File: config.mk
export PLATFORM = asap7
export DESIGN_NAME = mash_dsm_gen
export DESIGN_NICKNAME = d
export VERILOG_FILES = /design/src/rtl/mash_dsm_pkg.sv /design/src/rtl/mash_acc_stage.sv /design/src/rtl/mash_dsm_gen.sv
export SDC_FILE = /design/constraint.sdc
export NUM_CORES = 1
export LEC_CHECK = 0
export ABC_AREA = 0
export ABC_CLOCK_PERIOD_IN_PS = 1202
export CORE_ASPECT_RATIO = 0.5
export CORE_MARGIN = 1.2
export CORE_UTILIZATION = 59
export CORNER = TC
export CTS_BUF_LIST = BUFx8_ASAP7_75t_R
export DETAILED_ROUTE_END_ITERATION = 10
export DONT_BUFFER_PORTS = 1
export MAX_ROUTING_LAYER = M5
export PLACE_DENSITY_LB_ADDON = 0.2
export SLEW_MARGIN = 5
export SYNTH_ARGS = -nofsm -noshare
export SYNTH_HDL_FRONTEND = slang
export SYNTH_SLANG_ARGS = --single-unit
File: constraint.sdc
# times in ps, capacitances in fF
create_clock -name clk -period 1202 [get_ports clk]
set_input_delay 60.1 -clock clk [delete_from_list [all_inputs] [get_ports clk]]
set_output_delay 60.1 -clock clk [all_outputs]
set_load 2 [all_outputs]
File: src/rtl/mash_dsm_pkg.sv
// Shared types and constants for the MASH 1-1-1 delta-sigma generator.
package mash_dsm_pkg;

  typedef enum logic [1:0] {
    IDLE = 2'd0,
    FILL = 2'd1,
    RUN  = 2'd2
  } state_e;

  localparam logic [1:0] ORD_BYP = 2'd0;
  localparam logic [1:0] ORD_1   = 2'd1;
  localparam logic [1:0] ORD_2   = 2'd2;
  localparam logic [1:0] ORD_3   = 2'd3;

  localparam logic [15:0] LFSR_SEED = 16'hACE1;
  // Galois toggle mask for x^16+x^14+x^13+x^11+1 (right-shifting form)
  localparam logic [15:0] LFSR_TAPS = 16'hB400;

  localparam int unsigned FILL_CYCLES = 2;

  function automatic logic [15:0] lfsr_step(input logic [15:0] s);
    return (s >> 1) ^ (s[0] ? LFSR_TAPS : 16'h0000);
  endfunction

endpackage

File: src/rtl/mash_acc_stage.sv
// One MASH accumulator stage: registered accumulator, combinational next value and carry.
module mash_acc_stage #(
  parameter int unsigned ACC_W = 16
) (
  input  logic             clk,
  input  logic             rst_n,
  input  logic             en,
  input  logic             clr,
  input  logic [ACC_W-1:0] x,
  output logic [ACC_W-1:0] acc_nxt_c,
  output logic             carry_c
);

  logic [ACC_W-1:0] acc;
  logic [ACC_W:0]   sum_c;

  assign sum_c     = {1'b0, acc} + {1'b0, x};
  assign acc_nxt_c = sum_c[ACC_W-1:0];
  assign carry_c   = sum_c[ACC_W];

  always_ff @(posedge clk or negedge rst_n) begin
    if (!rst_n) begin
      acc <= '0;
    end else if (clr) begin
      acc <= '0;
    end else if (en) begin
      acc <= acc_nxt_c;
    end
  end

endmodule

File: src/rtl/mash_dsm_gen.sv
// MASH 1-1-1 delta-sigma modulator with selectable order, LSB dither,
// output saturation and an enable/fill sequencer.
module mash_dsm_gen
  import mash_dsm_pkg::*;
#(
  parameter int unsigned ACC_W = 16,
  parameter int unsigned INT_W = 4,
  parameter int unsigned OUT_W = 4
) (
  input  logic             clk,
  input  logic             rst_n,
  input  logic             en,
  input  logic             cfg_valid,
  output logic             cfg_ready,
  input  logic [INT_W-1:0] cfg_int,
  input  logic [ACC_W-1:0] cfg_frac,
  input  logic [1:0]       cfg_order,
  input  logic             cfg_dither,
  output logic [OUT_W-1:0] out,
  output logic             out_valid,
  output logic             sat
);

  localparam int unsigned SUM_W = INT_W + 3;
  localparam int unsigned CNT_W = 2;
  localparam logic signed [SUM_W-1:0] OUT_MAX = SUM_W'((2 ** OUT_W) - 1);

  state_e           state;
  logic [CNT_W-1:0] fill_cnt;

  logic [INT_W-1:0] int_q;
  logic [ACC_W-1:0] frac_q;
  logic [1:0]       order_q;
  logic             dither_q;
  logic [15:0]      lfsr;

  logic             c1_z1, c1_z2, c2_z1, c2_z2, c3_z1;
  logic signed [3:0] s_z1;
  logic [INT_W-1:0] int_z1, int_z2;

  logic             adv_c, clr_c;
  logic [ACC_W-1:0] x1_c, nxt1_c, nxt2_c, acc3_unused;
  logic             c1_c, c2_c, c3_c;

  logic signed [3:0] c1z2_s, c2z1_s, c2z2_s, c3_s, c3z1_s;
  logic signed [3:0] d1_c, s_c, d2_c, y_c;
  logic signed [SUM_W-1:0] sum_c;
  logic [OUT_W-1:0] out_nxt_c;
  logic             clamp_c;

  assign cfg_ready = 1'b1;
  assign adv_c     = en && (state != IDLE);
  assign clr_c     = !en;
  assign x1_c      = frac_q + ACC_W'(dither_q & lfsr[0]);

  // Three cascaded stages; each later stage integrates the previous stage's next residue
  mash_acc_stage #(.ACC_W(ACC_W)) u_stage1 (
    .clk(clk), .rst_n(rst_n), .en(adv_c), .clr(clr_c),
    .x(x1_c), .acc_nxt_c(nxt1_c), .carry_c(c1_c)
  );

  mash_acc_stage #(.ACC_W(ACC_W)) u_stage2 (
    .clk(clk), .rst_n(rst_n), .en(adv_c), .clr(clr_c),
    .x(nxt1_c), .acc_nxt_c(nxt2_c), .carry_c(c2_c)
  );

  mash_acc_stage #(.ACC_W(ACC_W)) u_stage3 (
    .clk(clk), .rst_n(rst_n), .en(adv_c), .clr(clr_c),
    .x(nxt2_c), .acc_nxt_c(acc3_unused), .carry_c(c3_c)
  );

  assign c1z2_s = signed'({3'b000, c1_z2});
  assign c2z1_s = signed'({3'b000, c2_z1});
  assign c2z2_s = signed'({3'b000, c2_z2});
  assign c3_s   = signed'({3'b000, c3_c});
  assign c3z1_s = signed'({3'b000, c3_z1});

  // Noise-cancellation network aligned so every order shares the same 2-cycle latency
  always_comb begin
    d1_c = c3_s - c3z1_s;
    s_c  = c2z1_s + d1_c;
    d2_c = s_c - s_z1;
    y_c  = '0;
    case (order_q)
      ORD_BYP: y_c = '0;
      ORD_1:   y_c = c1z2_s;
      ORD_2:   y_c = c1z2_s + c2z1_s - c2z2_s;
      ORD_3:   y_c = c1z2_s + d2_c;
    endcase
  end

  assign sum_c = SUM_W'(signed'({1'b0, int_z2})) + SUM_W'(y_c);

  always_comb begin
    out_nxt_c = OUT_W'(sum_c);
    clamp_c   = 1'b0;
    if (sum_c[SUM_W-1]) begin
      out_nxt_c = '0;
      clamp_c   = 1'b1;
    end else if (sum_c > OUT_MAX) begin
      out_nxt_c = '1;
      clamp_c   = 1'b1;
    end
  end

  // Sequencer, config capture, delay lines and registered outputs
  always_ff @(posedge clk or negedge rst_n) begin
    if (!rst_n) begin
      state     <= IDLE;
      fill_cnt  <= '0;
      int_q     <= '0;
      frac_q    <= '0;
      order_q   <= '0;
      dither_q  <= 1'b0;
      lfsr      <= LFSR_SEED;
      c1_z1     <= 1'b0;
      c1_z2     <= 1'b0;
      c2_z1     <= 1'b0;
      c2_z2     <= 1'b0;
      c3_z1     <= 1'b0;
      s_z1      <= '0;
      int_z1    <= '0;
      int_z2    <= '0;
      out       <= '0;
      out_valid <= 1'b0;
      sat       <= 1'b0;
    end else begin
      if (cfg_valid) begin
        int_q  <= cfg_int;
        frac_q <= cfg_frac;
        if (state == IDLE) begin
          order_q  <= cfg_order;
          dither_q <= cfg_dither;
        end
      end

      if (!en) begin
        state     <= IDLE;
        fill_cnt  <= '0;
        c1_z1     <= 1'b0;
        c1_z2     <= 1'b0;
        c2_z1     <= 1'b0;
        c2_z2     <= 1'b0;
        c3_z1     <= 1'b0;
        s_z1      <= '0;
        int_z1    <= '0;
        int_z2    <= '0;
        out       <= '0;
        out_valid <= 1'b0;
        sat       <= 1'b0;
      end else begin
        case (state)
          IDLE: begin
            state    <= FILL;
            fill_cnt <= '0;
          end
          FILL: begin
            fill_cnt  <= fill_cnt + CNT_W'(1);
            out_valid <= 1'b0;
            if (fill_cnt == CNT_W'(FILL_CYCLES - 1)) begin
              state <= RUN;
            end
          end
          RUN: begin
            out_valid <= 1'b1;
          end
          default: begin
            state <= IDLE;
          end
        endcase

        if (state != IDLE) begin
          c1_z1  <= c1_c;
          c1_z2  <= c1_z1;
          c2_z1  <= c2_c;
          c2_z2  <= c2_z1;
          c3_z1  <= c3_c;
          s_z1   <= s_c;
          int_z1 <= int_q;
          int_z2 <= int_z1;
          out    <= out_nxt_c;
          sat    <= clamp_c;
          lfsr   <= lfsr_step(lfsr);
        end
      end
    end
  end

endmodule

==> results of run 1 <==
[worst min-delay path by stage]
stage                      startpoint    endpoint  slack, ps  depth (start not counted)
after floorplan                 rst_n     lfsr[0]         33                          0
after global routing        cfg_valid    int_q[1]          4                          2
final                     cfg_frac[5]   frac_q[5]          8                          3
after detailed placement        rst_n  frac_q[15]         42                          0
after CTS                   cfg_valid    int_q[2]        0.2                          1
after global placement          rst_n  frac_q[15]         42                          0
[metal layers]
layer	track usage (%)	vias up	part of all wire [%]	wire [µm]
M3	19.1	525	48	1180
M6	-	0	0	0
M7	-	-	0	0
M5	1.72	0	1.3	33
M1	-	3515	-	-
M4	3.41	49	11	266
M2	25.2	5282	40	986
[through the flow]
step / TNS [ps] / power [mW] / instances / setup slack [ps] / util (%)
6_report: -4.74 / 0.702 / 1182 / -2.31 / 67.7
5_1_grt: -195 / 0.729 / 1182 / -51.2 / 67.7
4_1_cts: 0 / 0.691 / 1171 / 1.43 / 67.2
3_5_place_dp: -97.0 / 0.568 / 1106 / -26.2 / 63.9
3_3_place_gp: -27.4 / 0.562 / 1106 / -9.83 / 63.9
2_1_floorplan: -182 / 0.522 / 1041 / -52.3 / -
[power groups by stage]
stage,combinational [mW],clock (mW),sequential (mW)
finish,0.441,0.110,0.151
global route,0.461,0.116,0.153
CTS,0.429,0.112,0.151
detailed placement,0.416,0,0.153
global placement,0.410,0,0.152
floorplan,0.378,0,0.144
[worst reg2reg max path, delay by kind of cell (launching register included)]
family,cells,stage delay (ps)
compound gates,12,329
buf+inv,6,120
fa+ha+maj,9,348
simple gates,6,157
xor+xnor,4,155
flops,1,76
[Yosys cell counts, drive strengths merged, types with 16 or more instances]
| cell | number | share of area [%] |
|---|---|---|
| INV | 84 | 2.8 |
| OA21 | 41 | 3.2 |
| MAJ | 18 | 1.8 |
| AO21 | 76 | 5.1 |
| AOI21 | 32 | 2.9 |
| OAI21 | 27 | 2.4 |
| AO22 | 21 | 2.1 |
| OR2 | 18 | 1.2 |
| AND2 | 35 | 2.3 |
| XNOR2 | 50 | 6.1 |
| NOR2 | 41 | 2.7 |
| FA | 16 | 2.5 |
| OR3 | 42 | 2.8 |
| XOR2 | 19 | 2.3 |
| BUF | 51 | 3.1 |
| OAI22 | 33 | 3.7 |
| NAND2 | 37 | 2.5 |
| AND3 | 38 | 2.5 |
| DFFASRHQN | 113 | 33 |
| OA211 | 19 | 1.7 |
| OR4 | 22 | 1.7 |
[timing repair]
item,4_1_cts,5_1_grt
endpoints found under the setup margin,4,4
hold buffers,27,1
setup buffers,5,10
pin swaps,10,26
cloned,1,0
endpoints found under the hold margin,144,2
[layout make-up]
cell class / count / area [µm²] / share of cell area [%]
inverter: 84 / 3.67 / 2.52
timing repair buffer: 83 / 7.07 / 4.85
clock inverter: 12 / 1.02 / 0.700
multi-input combinational: 680 / 80.6 / 55.2
clock buffer: 20 / 3.50 / 2.40
tie: 114 / 4.99 / 3.42
sequential: 113 / 42.8 / 29.4
tap: 76 / 2.22 / 1.52
[logic make-up after synthesis]
family	share of synthesized area (%)
XOR/XNOR	8.45
flip-flops	32.7
adder cells (fa/ha/maj)	4.30
AND/OR/NAND/NOR	20.3
AO/OA/AOI/OAI	28.3
other	0.0334
buffers and inverters	5.89
[state kept, by name (all words and copies together) (netlist names), 3 cells and up]
name          flops
out               4
s_z1              3
int_z2            4
u_stage1.acc     16
int_q             4
int_z1            4
u_stage3.acc     16
lfsr             16
u_stage2.acc     16
frac_q           16
==> impl_metrics.env, run 1 <==
export IMPL_status="complete, but fails checks"
export IMPL_failed_checks="negative setup slack"
export IMPL_place_hpwl_mm=1.75
export IMPL_crit_required_ps=1248
export IMPL_cp_start_kind="register"
export IMPL_hp_class="primary input to register"
export IMPL_core_um2=216
export IMPL_switching_share_pct=42.4
export IMPL_cp_startpoint="dither_q"
export IMPL_clock_sinks=113
export IMPL_diodes=0
export IMPL_r2r_start="dither_q"
export IMPL_layout_common_cells="TIEHIx1 (114), DFFASRHQNx1 (113), INVx1 (85)"
export IMPL_reg2reg_to="out[2]"
export IMPL_crit_cells=37
export IMPL_ys_seq_elements=113
export IMPL_htree_levels=4
export IMPL_crit_family="adder cells"
export IMPL_drc=0
export IMPL_power_leakage_nw=104
export IMPL_worst_hold_slack_ps=7.63
export IMPL_crit_end="out[2]"
export IMPL_path_buf_inv=6
export IMPL_p_seq_share_pct=21.5
export IMPL_nFillCells=1107
export IMPL_vias_per_cell=7.93
export IMPL_max_freq_mhz=830
export IMPL_synthCells=928
export IMPL_period_needed_ps=1204
export IMPL_final_common_cell="TIEHIx1"
export IMPL_routed_wl_mm=2.46
export IMPL_synthArstFlopShare_pct=100
export IMPL_track_usage_pct=13.2
export IMPL_cts_clk_slew_worst_paths_ps=15
export IMPL_power_net_switching_uw=298
export IMPL_wl_per_cell_um=2.08
export IMPL_synth_cell_types=44
export IMPL_p_comb_share_pct=62.8
export IMPL_powerDensity_nw_per_um2=4810
export IMPL_io_pins=34
export IMPL_criticalPathCategory="register to register"
export IMPL_end_kind="register"
export IMPL_report_final_slew_viol_count=0
export IMPL_vdd_drop_max_uv=1860
export IMPL_critPathMaxFanout=5
export IMPL_timing_reg2reg_setup_slack_ps=-2
export IMPL_finalCritPeriodShare_pct=100
export IMPL_slew_headroom_pct=34.2
export IMPL_die_x_um=23.5
export IMPL_critPathSlowestCell="DFFASRHQNx1"
export IMPL_die_area_um2=303
export IMPL_place_gp_congestion=0.638
export IMPL_clock_skew_ps=4.86
export IMPL_yosysSeqAreaShare_pct=32.7
export IMPL_final_nets=1136
export IMPL_setup_viol=3
export IMPL_ff2ff_path_depth=37
export IMPL_max_cap_viol_count=0
export IMPL_rsz0062_at_grt="true"
export IMPL_yosys_warnings=1
export IMPL_cpMostUsedCell="FAx1"
export IMPL_die_h_um=12.9
export IMPL_clk_latency_ps=66
export IMPL_drive_above_1_share_pct=31.7
export IMPL_cts_buffers=17
export IMPL_worst_pin_slew_ps=210
export IMPL_finalHoldViolations=0
export IMPL_syn_avg_cell_area_um2=0.141
export IMPL_final_area_um2=146
export IMPL_grt_pass1_wl_mm=4.04
export IMPL_fp_row_count=38
export IMPL_port_buffers=0
export IMPL_pwr_share_clk_pct=15.7
export IMPL_drt_initial_drc_count=256
export IMPL_firstDrtPassIters=4
export IMPL_timing_final_ws_setup_ps=-2.31
export IMPL_vias=9371
export IMPL_cts_tree="built"
export IMPL_grt_pass1_vias=8360
export IMPL_internal_power_uw=404
export IMPL_clockBufferDepth=2
export IMPL_area_delta_synth_final_pct=11.4
export IMPL_crit_path_max_incr_delay_ps=76
export IMPL_cp_data_arrival_time_ps=1250
export IMPL_root_buffer="BUFx8"
export IMPL_syn_area_um2=131
export IMPL_overflow=0
export IMPL_postRouteAntennaNets=0
export IMPL_start_util_pct=60.7
export IMPL_dpl_cell_area_um2=138
export IMPL_synth_ff_type="DFFASRHQNx1"
export IMPL_grt_max_degree=114
No activity file was read; power rests on OpenSTA's default activity.
==> run 2: changes to the inputs <==
--- a/config.mk
+++ b/config.mk
@@ -8,10 +8,10 @@
 export ABC_AREA = 0
 export ABC_CLOCK_PERIOD_IN_PS = 1202
 export CORE_ASPECT_RATIO = 0.5
-export CORE_MARGIN = 1.2
 export CORE_UTILIZATION = 59
 export CORNER = TC
 export CTS_BUF_LIST = BUFx8_ASAP7_75t_R
+export CTS_CLUSTER_SIZE = 10
 export DETAILED_ROUTE_END_ITERATION = 10
 export DONT_BUFFER_PORTS = 1
 export MAX_ROUTING_LAYER = M5
@@ -19,4 +19,6 @@
 export SLEW_MARGIN = 5
 export SYNTH_ARGS = -nofsm -noshare
 export SYNTH_HDL_FRONTEND = slang
+export SYNTH_HIERARCHICAL = 1
+export SYNTH_MINIMUM_KEEP_SIZE = 0
 export SYNTH_SLANG_ARGS = --single-unit
==> run 2 against run 1 <==
Against the previous run: the flow finishes with violations (max-slew violations); first-iteration DRC count down 29%; area after synthesis fell by 3.0%; non-clock buffer count down 11; design area down 1.5%; critical endpoint unchanged; largest power group unchanged.
==> impl_metrics.env, run 2 <==
export IMPL_clock_skew_ps=6.62
export IMPL_syn_area_um2=127
export IMPL_grt_pass1_vias=8030
export IMPL_failed_checks="max-slew violations"
export IMPL_crit_path_max_incr_delay_ps=65
export IMPL_yosys_warnings=35
export IMPL_root_buffer="BUFx8"
export IMPL_postRouteAntennaNets=0
export IMPL_critPathMaxFanout=5
export IMPL_drc=0
export IMPL_die_x_um=22.7
export IMPL_timing_reg2reg_setup_slack_ps=5
export IMPL_vdd_drop_max_uv=1540
export IMPL_hp_class="primary input to register"
export IMPL_switching_share_pct=40.7
export IMPL_worst_pin_slew_ps=341
export IMPL_cts_tree="built"
export IMPL_layout_common_cells="TIEHIx1 (114), DFFASRHQNx1 (113), INVx1 (97)"
export IMPL_cpMostUsedCell="XNOR2x2"
export IMPL_hold_path_depth=1
export IMPL_die_area_um2=281
export IMPL_io_pins=34
export IMPL_core_um2=212
export IMPL_multi_input_area_um2=77.6
export IMPL_finalCritPeriodShare_pct=99.6
export IMPL_critPathSlowestCell="DFFASRHQNx1"
export IMPL_area_delta_synth_final_pct=13.2
export IMPL_finalHoldViolations=0
export IMPL_cp_start_kind="register"
export IMPL_dp_cells=1087
export IMPL_final_area_um2=144
export IMPL_wl_per_cell_um=1.99
export IMPL_final_common_cell="TIEHIx1"
export IMPL_final_nets=1121
export IMPL_port_buffers=0
export IMPL_min_delay_start="cfg_valid"
export IMPL_track_usage_pct=13.7
export IMPL_max_freq_mhz=835
export IMPL_tns_ps=0
export IMPL_firstDrtPassIters=4
export IMPL_hold_path_end="frac_q[7]"
export IMPL_final_cells=1176
export IMPL_p_comb_share_pct=52.8
export IMPL_internal_power_uw=301
export IMPL_crit_required_ps=1250
export IMPL_syn_avg_cell_area_um2=0.139
export IMPL_power_net_switching_uw=207
export IMPL_synthCells=912
export IMPL_grt_pass1_wl_mm=3.80
export IMPL_nFillCells=1092
export IMPL_die_h_um=12.4
export IMPL_period_needed_ps=1197
export IMPL_grt_max_degree=108
export IMPL_drive_above_1_share_pct=37.5
export IMPL_worst_hold_slack_ps=6.98
export IMPL_overflow=0
export IMPL_p_seq_share_pct=24.2
export IMPL_clockBufferDepth=2
export IMPL_clock_sinks=113
export IMPL_report_final_slew_viol_count=30
export IMPL_start_util_pct=59.8
export IMPL_pwr_share_clk_pct=23.0
export IMPL_powerDensity_nw_per_um2=3540
export IMPL_place_gp_congestion=0.595
export IMPL_drt_initial_drc_count=181
export IMPL_routed_wl_mm=2.34
export IMPL_setup_viol=0
export IMPL_clk_latency_ps=67
export IMPL_cts_clk_slew_worst_paths_ps=17
export IMPL_seqCellArea_um2=42.8
export IMPL_htree_levels=4
export IMPL_end_kind="register"
export IMPL_power_leakage_nw=107
export IMPL_rsz0062_at_grt="true"
export IMPL_reg2reg_to="out[2]"
export IMPL_vias_per_cell=7.59
export IMPL_criticalPathCategory="register to register"
export IMPL_status="complete, but fails checks"
export IMPL_diodes=0
export IMPL_r2r_start="lfsr[0]"
export IMPL_ff2ff_path_depth=35
export IMPL_place_hpwl_mm=1.66
export IMPL_max_cap_viol_count=0
export IMPL_vias=8920
export IMPL_total_power_uw=508
export IMPL_cts_buffers=17
export IMPL_slew_headroom_pct=-6.69
export IMPL_fp_row_count=38
export IMPL_dpl_cell_area_um2=133
export IMPL_cp_data_arrival_time_ps=1245
run 2: per-stage QoR:
step / worst slack [ps] / utilization, %
CTS: 0.606 / 66.9
global placement: 4.37 / 62.9
detailed placement: -9.69 / 62.9
global route: -28.3 / 67.7
floorplan: -16.3 / -
finish: 4.60 / 67.7
run 2: how the worst max path moves through the flow:
stage	from	endpoint	slack, ps	depth (start not counted)
floorplan	lfsr[0]	out[0]	-16	35
detailed placement	dither_q	out[0]	-10	34
finish	lfsr[0]	out[2]	5	35
global route	lfsr[0]	out[2]	-28	35
CTS	dither_q	out[2]	0.6	35
global placement	dither_q	out[0]	4	34
run 2: timing repair:
item,CTS,global route
endpoints found under the setup margin,3,5
endpoints found under the hold margin,135,12
hold buffers,33,2
setup buffers,5,17
pin swaps,8,26
run 2: power by group through the flow:
stage          Combinational, mW  Clock (mW)  Sequential, mW
6_report                   0.268       0.117           0.123
5_1_grt                    0.279       0.122           0.124
4_1_cts                    0.258       0.118           0.123
3_5_place_dp               0.252           0           0.124
3_3_place_gp               0.248           0           0.124
2_1_floorplan              0.232           0           0.122
run 2: cell type report:
cell class	instances	area share, %
Multi-Input combinational cell	668	54.0
Sequential cell	113	29.8
Timing Repair Buffer	72	4.14
Tie cell	114	3.47
Inverter	101	3.12
Clock buffer	17	2.07
Clock inverter	15	1.82
Tap cell	76	1.54
run 2: worst max-delay path: cells and delay by family, from the launching register on:
kind	cells	cell delay, ps
XOR/XNOR	7	261
flip-flops	1	65
AND/OR/NAND/NOR	11	353
adder cells (fa/ha/maj)	5	188
AO/OA/AOI/OAI	10	256
buffers and inverters	2	48
run 2: per-layer routing:
layer	vias to the layer above	GRT usage, %	routed length (µm)
M1	3370	-	-
M2	5063	25.3	934
M3	449	20.8	1170
M4	38	2.97	200
M5	0	2.33	36
M6	0	-	0
M7	-	-	0
==> run 3: changes to the inputs <==
--- a/config.mk
+++ b/config.mk
@@ -19,6 +19,4 @@
 export SLEW_MARGIN = 5
 export SYNTH_ARGS = -nofsm -noshare
 export SYNTH_HDL_FRONTEND = slang
-export SYNTH_HIERARCHICAL = 1
-export SYNTH_MINIMUM_KEEP_SIZE = 0
 export SYNTH_SLANG_ARGS = --single-unit
==> run 3 against run 2 <==
Against the previous run: the run ends with negative hold slack unresolved; non-clock buffer count is 18 higher; via count grew 4.4%; critical path depth unchanged; routed wire length is 5.3% higher; worst hold slack worse by 7.3 ps; global-route usage is 0.42 points higher; total power grew 38%; cell count is 0.85% higher; first-iteration DRC count is 41% higher; critical endpoint unchanged; largest cell class unchanged.
==> impl_metrics.env, run 3 (same netlist as run 1, synthesis figures left out) <==
export IMPL_status="complete, but fails checks"
export IMPL_failed_checks="negative hold slack"
export IMPL_vdd_drop_max_uv=1860
export IMPL_worst_pin_slew_ps=263
export IMPL_io_pins=34
export IMPL_clk_latency_ps=64
export IMPL_setup_viol=0
export IMPL_layout_common_cells="TIEHIx1 (114), DFFASRHQNx1 (113), INVx1 (85)"
export IMPL_period_needed_ps=1193
export IMPL_die_h_um=12.5
export IMPL_fp_row_count=38
export IMPL_root_buffer="BUFx8"
export IMPL_drc=0
export IMPL_rsz0062_at_grt="true"
export IMPL_grt_max_degree=114
export IMPL_dpl_cell_area_um2=138
export IMPL_use_m3_pct=21.5
export IMPL_routed_wl_mm=2.47
export IMPL_critPathMaxFanout=8
export IMPL_multi_input_area_um2=80.4
export IMPL_cts_clk_slew_worst_paths_ps=15
export IMPL_core_um2=216
export IMPL_cpMostUsedCell="FAx1"
export IMPL_grt_pass1_wl_mm=4.03
export IMPL_final_common_cell="TIEHIx1"
export IMPL_vias_per_cell=7.85
export IMPL_htree_levels=4
export IMPL_vias=9315
export IMPL_start_util_pct=60.7
export IMPL_firstDrtPassIters=4
export IMPL_wl_per_cell_um=2.08
export IMPL_powerDensity_nw_per_um2=4810
export IMPL_nFillCells=1129
export IMPL_worst_hold_slack_ps=-0.313
export IMPL_overflow=0
export IMPL_critPathSlowestCell="DFFASRHQNx1"
export IMPL_area_delta_synth_final_pct=11.6
export IMPL_finalCritPeriodShare_pct=99.2
export IMPL_r2r_start="dither_q"
export IMPL_report_final_slew_viol_count=0
export IMPL_port_buffers=0
export IMPL_cp_data_arrival_time_ps=1237
export IMPL_clockBufferDepth=2
export IMPL_crit_path_max_incr_delay_ps=77
export IMPL_grt_busiest_layer="M2"
export IMPL_clock_skew_ps=5.08
export IMPL_crit_required_ps=1246
export IMPL_place_gp_congestion=0.618
export IMPL_diodes=0
export IMPL_grt_use_m2_pct=25.9
export IMPL_cts_tree="built"
export IMPL_reg2reg_to="out[2]"
export IMPL_finalHoldViolations=1
export IMPL_clock_sinks=113
export IMPL_drive_above_1_share_pct=31.9
export IMPL_die_area_um2=289
export IMPL_max_cap_viol_count=0
export IMPL_total_power_uw=703
export IMPL_final_nets=1142
export IMPL_pre_cts_ws_ps=-29.9
export IMPL_slew_headroom_pct=17.8
export IMPL_cp_start_kind="register"
export IMPL_timing_reg2reg_setup_slack_ps=9
export IMPL_timing_final_ws_setup_ps=9.17
export IMPL_track_usage_pct=14.1
export IMPL_criticalPathCategory="register to register"
export IMPL_grt_pass1_vias=8441
export IMPL_m4_usage_pct=2.90
export IMPL_hp_class="primary input to async pin"
export IMPL_final_area_um2=146
export IMPL_seqCellArea_um2=42.8
export IMPL_die_x_um=23.1
export IMPL_ff2ff_path_depth=35
export IMPL_place_hpwl_mm=1.77
export IMPL_power_leakage_nw=105
export IMPL_end_kind="register"
export IMPL_max_freq_mhz=838
export IMPL_drt_initial_drc_count=255
export IMPL_postRouteAntennaNets=0
export IMPL_cts_buffers=17
[run 3: critical path: cells and delay by family, from the launching register on]
kind	cells	cell delay (ps)
and+or+nand+nor	7	212
buffers and inverters	6	138
AOI/OAI and AO/OA	10	280
adders and majority gates	10	386
xor gates and xnor gates	2	72
DFF	1	77
[run 3: report_power, final]
group	switching [mW]	leakage, nW	internal (mW)
logic	0.220	80.7	0.227
registers	0.0298	18.3	0.121
clock network	0.0462	5.59	0.0592
[run 3: how the worst max path moves through the flow]
stage	start	endpoint	slack (ps)	cells past startpoint
after global routing	dither_q	out[1]	-36	37
after floorplan	lfsr[0]	out[1]	-52	39
after detailed placement	lfsr[0]	sat	-30	34
after CTS	dither_q	sat	0.1	36
after global placement	dither_q	sat	-9	34
final	dither_q	out[2]	9	35
[run 3: repair_timing]
action / CTS / global route
hold buffers: 24 / 1
hold endpoints to repair: 143 / 2
pin swaps: 1 / 31
setup buffers: 6 / 19
endpoints found under the setup margin: 4 / 4
[run 3: routing by layer]
layer  vias up  part of all wire (%)  wire [µm]
M4          40                   8.5        210
M1        3521                     -          -
M2        5322                    40        999
M3         432                    49       1220
M7           -                     0          0
M5           0                   1.7         41
M6           0                     0          0
[run 3: layout make-up]
cell class / count / area share, %
well taps: 76 / 1.52
multi-input cells: 679 / 55.0
clock buffers: 20 / 2.39
tie cells: 114 / 3.41
flip-flops and latches: 113 / 29.3
clock inverters: 10 / 0.519
repair buffers: 90 / 5.29
inverters: 84 / 2.51
[run 3: per-stage QoR]
stage               cells  hold WS (ps)  setup TNS, ps  util [%]
floorplan            1041          33.4           -182         -
global placement     1106          41.6          -23.1      63.9
detailed placement   1106          41.6           -112      63.9
CTS                  1166         0.334              0      67.0
global route         1186         0.380           -142      67.8
finish               1186        -0.313              0      67.8
